==> src/rtl/digit_entry_pkg.sv <==
// Shared types and constants for the hex keypad digit-entry block.
package digit_entry_pkg;

    typedef enum logic {
        IDLE = 1'b0,
        HELD = 1'b1
    } key_state_t;

    localparam int MAXDIG   = 8;
    localparam int DEBOUNCE = 3;

    // Segment patterns, bit0=a .. bit6=g, bit7=dp (always clear here)
    localparam logic [7:0] SEG_TABLE [16] = '{
        8'h3F, 8'h06, 8'h5B, 8'h4F, 8'h66, 8'h6D, 8'h7D, 8'h07,
        8'h7F, 8'h6F, 8'h77, 8'h7C, 8'h39, 8'h5E, 8'h79, 8'h71
    };

endpackage

==> src/rtl/digit_entry_hexseg.sv <==
// Hex digit to seven-segment pattern; decimal point always off.
import digit_entry_pkg::*;

module hexseg (
    input  logic [3:0] digit,
    output logic [7:0] seg
);
    logic [7:0] pattern;

    assign pattern = SEG_TABLE[digit];
    assign seg     = {1'b0, pattern[6:0]};
endmodule

==> src/rtl/digit_entry.sv <==
// Keypad digit entry: synchronizes buttons, debounces digit presses and
// maintains an 8-digit hex number with backspace, clear and overflow flag.
import digit_entry_pkg::*;

module digit_entry (
    input  logic        hz100,
    input  logic        reset,
    input  logic [3:0]  code,
    input  logic        strobe,
    input  logic        bksp,
    input  logic        clr,
    output logic [31:0] value,
    output logic [3:0]  ndigits,
    output logic        err,
    output logic [7:0]  ss7,
    output logic [7:0]  ss6,
    output logic [7:0]  ss5,
    output logic [7:0]  ss4,
    output logic [7:0]  ss3,
    output logic [7:0]  ss2,
    output logic [7:0]  ss1,
    output logic [7:0]  ss0
);
    logic        strobe_meta_reg, strobe_sync_reg;
    logic [3:0]  code_meta_reg, code_sync_reg;
    logic        bksp_meta_reg, bksp_sync_reg, bksp_prev_reg;
    logic        clr_meta_reg, clr_sync_reg, clr_prev_reg;
    key_state_t  state_reg;
    logic [1:0]  deb_cnt_reg;
    logic [31:0] value_reg;
    logic [3:0]  ndigits_reg;
    logic        err_reg;

    logic bksp_rise, clr_rise, digit_accept;

    assign bksp_rise    = bksp_sync_reg & ~bksp_prev_reg;
    assign clr_rise     = clr_sync_reg & ~clr_prev_reg;
    assign digit_accept = (state_reg == IDLE) && strobe_sync_reg;

    always_ff @(posedge hz100) begin
        if (reset) begin
            strobe_meta_reg <= 1'b0;
            strobe_sync_reg <= 1'b0;
            code_meta_reg   <= 4'h0;
            code_sync_reg   <= 4'h0;
            bksp_meta_reg   <= 1'b0;
            bksp_sync_reg   <= 1'b0;
            bksp_prev_reg   <= 1'b0;
            clr_meta_reg    <= 1'b0;
            clr_sync_reg    <= 1'b0;
            clr_prev_reg    <= 1'b0;
            state_reg       <= IDLE;
            deb_cnt_reg     <= 2'd0;
            value_reg       <= 32'h0;
            ndigits_reg     <= 4'd0;
            err_reg         <= 1'b0;
        end else begin
            strobe_meta_reg <= strobe;
            strobe_sync_reg <= strobe_meta_reg;
            code_meta_reg   <= code;
            code_sync_reg   <= code_meta_reg;
            bksp_meta_reg   <= bksp;
            bksp_sync_reg   <= bksp_meta_reg;
            bksp_prev_reg   <= bksp_sync_reg;
            clr_meta_reg    <= clr;
            clr_sync_reg    <= clr_meta_reg;
            clr_prev_reg    <= clr_sync_reg;

            // The key FSM advances even when a higher-priority button drops the digit
            case (state_reg)
                IDLE: begin
                    if (strobe_sync_reg) begin
                        state_reg   <= HELD;
                        deb_cnt_reg <= 2'd0;
                    end
                end
                HELD: begin
                    if (strobe_sync_reg) begin
                        deb_cnt_reg <= 2'd0;
                    end else if (deb_cnt_reg == 2'(DEBOUNCE - 1)) begin
                        state_reg   <= IDLE;
                        deb_cnt_reg <= 2'd0;
                    end else begin
                        deb_cnt_reg <= deb_cnt_reg + 2'd1;
                    end
                end
                default: state_reg <= IDLE;
            endcase

            if (clr_rise) begin
                value_reg   <= 32'h0;
                ndigits_reg <= 4'd0;
                err_reg     <= 1'b0;
            end else if (bksp_rise) begin
                value_reg <= {4'h0, value_reg[31:4]};
                if (ndigits_reg != 4'd0)
                    ndigits_reg <= ndigits_reg - 4'd1;
                err_reg <= 1'b0;
            end else if (digit_accept) begin
                if (ndigits_reg < 4'(MAXDIG)) begin
                    value_reg   <= {value_reg[27:0], code_sync_reg};
                    ndigits_reg <= ndigits_reg + 4'd1;
                end else begin
                    err_reg <= 1'b1;
                end
            end
        end
    end

    assign value   = value_reg;
    assign ndigits = ndigits_reg;
    assign err     = err_reg;

    logic [7:0] seg [8];
    logic [7:0] ss  [8];

    // Unentered positions are blank; an empty entry still shows a single "0"
    for (genvar gi = 0; gi < 8; gi++) begin : g_digit
        hexseg u_hexseg (
            .digit (value_reg[4*gi +: 4]),
            .seg   (seg[gi])
        );
        if (gi == 0) begin : g_first
            assign ss[gi] = ((ndigits_reg == 4'd0) ? SEG_TABLE[0] : seg[gi])
                          | {err_reg, 7'b0};
        end else begin : g_rest
            assign ss[gi] = (4'(gi) < ndigits_reg) ? seg[gi] : 8'h00;
        end
    end

    assign ss0 = ss[0];
    assign ss1 = ss[1];
    assign ss2 = ss[2];
    assign ss3 = ss[3];
    assign ss4 = ss[4];
    assign ss5 = ss[5];
    assign ss6 = ss[6];
    assign ss7 = ss[7];
endmodule

==> config.mk <==
export PLATFORM = ihp-sg13g2
export DESIGN_NAME = digit_entry
export DESIGN_NICKNAME = d
export VERILOG_FILES = /design/src/rtl/digit_entry_pkg.sv /design/src/rtl/digit_entry_hexseg.sv /design/src/rtl/digit_entry.sv
export SDC_FILE = /design/constraint.sdc
export NUM_CORES = 1
export LEC_CHECK = 0
export BUFFER_PORTS_ARGS = -buffer_cell sg13g2_buf_1
export CORE_ASPECT_RATIO = 2
export CORE_MARGIN = 25
export CORE_UTILIZATION = 32
export CTS_CLUSTER_SIZE = 4
export DETAILED_ROUTE_END_ITERATION = 8
export PLACE_DENSITY = 0.57
export SYNTH_ARGS = -nofsm -noshare
export SYNTH_HDL_FRONTEND = slang
export SYNTH_SLANG_ARGS = --single-unit
==> constraint.sdc <==
create_clock -name hz100 -period 1.8 [get_ports hz100]
set_input_delay 0.18 -clock hz100 [delete_from_list [all_inputs] [get_ports hz100]]
set_output_delay 0.18 -clock hz100 [all_outputs]
set_load 0.02 [all_outputs]
==> impl_metrics.ini, run 1 <==
[placed_design]
pre_cts_ws_ps = 512.7
place.gp.congestion = 0.5436
dp_hpwl_mm = 17.22
place_area_um2 = 8950
port_buffers = 102

[cts]
cts_tree = done
cts_made_buffers = 9
cts_setup_buffers = 0
htree_levels = 3
cts_hold_buf = 0
clockRootBuffer = buf_8
worstSkewPairLatency_ps = 180
path_clk_slew_ps = 30
cts_sinks = 56
max-clock-path-buffers = 2
cts.repair.resized = 0

[yosys]
yosys_warnings = 1
ys.flop_type = dfrbpq_1
ys_ff_latch = 56
syn_area_um2 = 7985
syn_inst = 606
synth_seq_area_share = 0.3436
synthDistinctLibCells = 36
synth_area_per_cell_um2 = 13.18

[power_and_ir_drop]
switchingPower_mw = 0.5664
power.internal_mw = 2.240
ir_worst_vdd_mv = 4.677
leakagePower_nw = 964.2
p_per_area_nw_per_um2 = 306.4
clkPwrFrac = 0.236
p_seq_frac = 0.635
power_frac_comb = 0.129
power_mw = 2.807
p_sw_frac = 0.2017

[floorplanning]
dieWidth_um = 161.7
start_util = 0.3285
num_rows = 58
fp.coreArea_um2 = 24310
io_pins = 110
nWellTaps = 0
die_h_um = 273.4
dieArea_um2 = 44210

[routing]
wl_per_cell_um = 26.56
drtIter0Drc = 285
wl_metal2_mm = 10.98
highest_layer = Metal4
drc = 0
ant_nets = 0
via_per_inst = 5.985
num_vias = 4668
dr.pass1.iters = 4
wl_mm = 20.72
wl_metal4_um = 864
wl_metal3_mm = 8.866

[sta]
fin_crit_sh = 0.8189
worst_slew_pin_slew_ps = 304.6
min_period_ps = 1474
hold_viol = 0
fin_setup_tns_ps = 0
layout_setup_ws_ps = 326.0
relSlewSlack = 0.8785
fin_worst_skew_ps = 4.747
slew_violations = 0
max_clock_freq_mhz = 678.4
setup_viol = 0
drv_fanout = 0
rsz0062_at_grt = no

[setup_path]
crit_family = buffers and inverters
critPathKind = register to output pin
slowest_stage = or4_1
crit_top_cell = buf_1
crit_chain = buf_1 -> buf_1 -> or4_1 -> o21ai_1 -> buf_1
max_stage_delay_ps = 350
required_ps = 1620
cp.buffers_inverters = 3
arrival_ps = 1290
cp_max_fo = 8
startpoint_type = register
endpoint_kind = output pin

[global_route]
grt_overflow = 0
grt_first_pass_wirelength_mm = 31.60
antenna_found_initial = 0
grt_max_degree = 9
first_global_vias = 4513
groute.usage.overall = 0.06396

[finish]
fillers = 1658
area_growth_pct = 14.75
num_antenna_cells = 0
layout.nets = 791
drive_above_1_share = 0.03333
largest_reg_flops = 32
fin_area_um2 = 9163

[min_path]
hold_path_class = primary input to register

[outcome]
outcome = complete, no violations

[flow_run]
maxCapViolCount = 0
kinds of logic (layout without fill, tap and decap cells):
group | count (synthesis) | in the layout | synth area share
compound gates | 212 | 212 | 0.2597
xor+xnor | 2 | 2 | 0.003636
buf+inv | 103 | 216 | 0.1161
flops | 56 | 56 | 0.3436
mux | 17 | 17 | 0.03863
other cells | 2 | 63 | 0.001818
simple gates | 214 | 214 | 0.2365
power by group through the flow:
stage                     registers, mW  logic, mW  clock network, mW
final                              1.78      0.362              0.662
after global routing               1.79      0.404              0.723
after CTS                          1.78      0.360              0.687
after detailed placement           1.80      0.358                  0
after global placement             1.80      0.351                  0
after floorplan                    1.80      0.278                  0
path summary, 6_finish.rpt:
kind	start	endpoint	slack, ps	depth (start not counted)
setup / recovery	ndigits[3]$_SDFFE_PP0P_	ss0[4]	330	5
hold / removal	strobe	strobe_meta_reg$_SDFF_PP0_	150	2
setup reg to reg	state_reg$_SDFF_PP0_	value[2]$_SDFFE_PP0P_	530	7
hold reg to reg	code_meta_reg[1]$_SDFF_PP0_	code_sync_reg[1]$_SDFF_PP0_	260	1
stage by stage:
stage	cells	utilization	hold WS, ps
after floorplan	667	-	246.4
after global placement	771	0.3682	248.7
after detailed placement	771	0.3682	251.0
after CTS	780	0.3769	120.3
after global routing	780	0.3769	110.5
final	780	0.3769	145.3
worst register-to-register path: stages, from the launching register on:
cell      delay [ps]
dfrbpq_1         180
nand2b_2         160
nand2b_1         210
buf_2            180
buf_2            150
buf_1            100
o21ai_1           90
a21oi_1           80
area by class of cell:
class | count | area, um2 | share of cell area
Multi-Input combinational cell | 445 | 4300 | 0.4693
Timing Repair Buffer | 172 | 1254 | 0.1368
Clock buffer | 9 | 212.3 | 0.02317
Sequential cell | 56 | 2743 | 0.2994
Tie cell | 63 | 457.2 | 0.04990
Inverter | 35 | 196.0 | 0.02139
synth_stat cells, types with 2 or more instances:
cell	number	area share
a21o_1	7	0.011
a21oi_1	81	0.092
a21oi_2	3	0.0055
a221oi_1	20	0.036
and2_1	12	0.014
and3_1	2	0.0032
buf_1	26	0.024
buf_16	2	0.011
buf_2	27	0.031
buf_4	11	0.020
buf_8	2	0.0059
dfrbpq_1	56	0.34
inv_1	32	0.022
inv_2	3	0.0027
mux2_1	17	0.039
nand2_1	32	0.029
nand2b_1	26	0.030
nand3_1	13	0.015
nor2_1	43	0.039
nor2_2	3	0.0041
nor2b_1	31	0.035
nor3_1	32	0.036
nor3_2	2	0.0041
o21ai_1	101	0.11
or2_1	5	0.0057
or3_1	7	0.011
layout by cell type, fill, tap and decap left out, types with 5 or more instances in the layout:
master    count
tiehi        56
and2_1       12
buf_8         9
buf_1       169
a21oi_1      81
a21o_1        7
or2_1         5
nand2b_1     26
tielo         7
dfrbpq_1     56
a221oi_1     20
nor2b_1      31
nor3_1       32
or3_1         7
o21ai_1     101
nand2_1      32
inv_1        32
mux2_1       17
nand3_1      13
nor2_1       43
routing by layer:
metal / vias up / global-route usage
Metal2: 2118 / 0.1726
Metal1: 2409 / -
Metal4: 0 / 0.0007237
Metal5: - / 0
Metal3: 141 / 0.09215
Power figures use the tool's default switching activity.
==> run 2, diff against run 1 <==
--- a/config.mk
+++ b/config.mk
@@ -11,7 +11,7 @@
 export CORE_UTILIZATION = 32
 export CTS_CLUSTER_SIZE = 4
 export DETAILED_ROUTE_END_ITERATION = 8
-export PLACE_DENSITY = 0.57
+export PLACE_DENSITY = 0.59
 export SYNTH_ARGS = -nofsm -noshare
 export SYNTH_HDL_FRONTEND = slang
 export SYNTH_SLANG_ARGS = --single-unit
==> constraint.sdc (replaced) <==
create_clock -name hz100 -period 1.3 [get_ports hz100]
set_input_delay 0.13 -clock hz100 [delete_from_list [all_inputs] [get_ports hz100]]
set_output_delay 0.13 -clock hz100 [all_outputs]
set_load 0.02 [all_outputs]
==> run 2 against run 1 <==
Against the previous run: combinational power is 41% higher; final cell count is 2.7% higher; clock power up 38%; die area is the same; via count fell by 2.1%; largest cell class unchanged; register-to-register slack lost 320 ps; hold slack got worse by 51 ps.
==> impl_metrics.ini, run 2 (same netlist as run 1, synthesis figures left out) <==
[finish]
fin_util = 0.3877
drive_above_1_share = 0.06991
final_cell_mix = buf_1 (172), o21ai_1 (101), a21oi_1 (81)
fillers = 1700
num_antenna_cells = 0
area_growth_pct = 18.04
largest_reg_flops = 32
layout.nets = 812
finalNonFillerCells = 801
final_common_cell = buf_1

[sta]
max_clock_freq_mhz = 828.8
layout_setup_ws_ps = 93.40
relSlewSlack = 0.9058
hold_viol = 0
min_period_ps = 1207
fin_worst_skew_ps = 4.040
setup_viol = 0
drv_fanout = 0
slew_violations = 0
worst_slew_pin_slew_ps = 236.1
fin_crit_sh = 0.9282

[global_route]
grt.metal4_usage = 0.0002068
grt.busiest_layer = Metal2
grt_max_degree = 9
first_global_vias = 4347
grt_util_metal2 = 0.1694
grt_overflow = 0
grt_first_pass_wirelength_mm = 29.98
antenna_found_initial = 0
groute.usage.overall = 0.06077
grtUsagemetal3 = 0.08377

[power_and_ir_drop]
clkPwrFrac = 0.234
power_frac_comb = 0.131
switchingPower_mw = 0.7804
power.internal_mw = 3.118
p_sw_frac = 0.2002
ir_worst_vdd_mv = 4.989
leakagePower_nw = 939.6
p_seq_frac = 0.635
p_per_area_nw_per_um2 = 413.7

[routing]
ant_nets = 0
drc = 0
dr.pass1.iters = 4
num_vias = 4568
wl_per_cell_um = 24.93
wl_mm = 19.97
via_per_inst = 5.703
drtIter0Drc = 245

[placed_design]
place.gp.congestion = 0.5343
dp_hpwl_mm = 16.58
pre_cts_ws_ps = 212.0
port_buffers = 102
dpl.cell_count = 785

[floorplanning]
die_h_um = 273.4
nWellTaps = 0
dieArea_um2 = 44210
num_rows = 58
io_pins = 110
start_util = 0.3285
dieWidth_um = 161.7
fp.coreArea_um2 = 24310

[flow_run]
maxCapViolCount = 0

[setup_path]
critPathKind = register to output pin
startpoint_type = register
arrival_ps = 1080
required_ps = 1170
cp.buffers_inverters = 2
cp_max_fo = 8
crit_chain = and2_2 -> a21oi_2 -> buf_8 -> nor3_1 -> buf_1
endpoint_kind = output pin
max_stage_delay_ps = 280
crit_family = flip-flops
slowest_stage = dfrbpq_1

[cts]
cts_made_buffers = 9
clockRootBuffer = buf_8
path_clk_slew_ps = 30
htree_levels = 3
cts_tree = done
cts_sinks = 56
worstSkewPairLatency_ps = 180
max-clock-path-buffers = 2

[outcome]
outcome = complete, no violations

[min_path]
hold_path_class = primary input to register
## run 2: power groups by stage
stage          Clock [mW]  Sequential [mW]  Combinational (mW)
2_1_floorplan           0             2.49               0.384
3_3_place_gp            0             2.49               0.507
3_5_place_dp            0             2.49               0.505
4_1_cts             0.932             2.47               0.507
5_1_grt             0.987             2.48               0.575
6_report            0.912             2.47               0.512
## run 2: stage by stage
stage / power, mW / hold slack (ps) / cell area [um2] / setup TNS [ps]
finish: 3.899 / 93.89 / 9426 / 0
global route: 4.043 / 75.12 / 9426 / -2.168
CTS: 3.910 / 78.60 / 9286 / 0
detailed placement: 2.999 / 249.2 / 9074 / 0
global placement: 3.000 / 248.0 / 9074 / 0
floorplan: 2.874 / 220.1 / 8428 / 0
## run 2: per-layer routing
| metal | share of wire | vias to the layer above | wire, um |
|---|---|---|---|
| Metal3 | 0.40 | 92 | 8080 |
| Metal5 | 0 | - | 0 |
| Metal2 | 0.57 | 2027 | 11300 |
| Metal4 | 0.029 | 0 | 588 |
| Metal1 | - | 2449 | - |
## run 2: worst register-to-register path: cells and delay by family, from the launching register on
family                 cells  stage delay [ps]
buffers and inverters      2              310
AND/OR/NAND/NOR            4              480
flip-flops                 1              180
## run 2: final timing paths
| path | endpoint | cells after the start | slack [ps] | startpoint |
|---|---|---|---|---|
| setup reg to reg | ndigits[2]$_SDFFE_PP0P_ | 6 | 210 | state_reg$_SDFF_PP0_ |
| hold reg to reg | code_sync_reg[3]$_SDFF_PP0_ | 1 | 260 | code_meta_reg[3]$_SDFF_PP0_ |
| hold / removal | code_meta_reg[1]$_SDFF_PP0_ | 2 | 90 | code[1] |
| setup / recovery | ss6[6] | 5 | 90 | ndigits[0]$_SDFFE_PP0P_ |
## run 2: layout make-up
cell class,instances,area (um2),area share
timing repair buffer,193,1488,0.1578
clock buffer,9,212.3,0.02252
multi-input combinational,445,4315,0.4577
tie,63,457.2,0.04851
inverter,35,197.8,0.02098
sequential,56,2756,0.2924
## run 2: timing repair
| action | in CTS | in global routing |
|---|---|---|
| setup buffers | 0 | 7 |
| resized for setup | 0 | 25 |
| hold buffers | 0 | 0 |
| endpoints found under the setup margin | 0 | 37 |
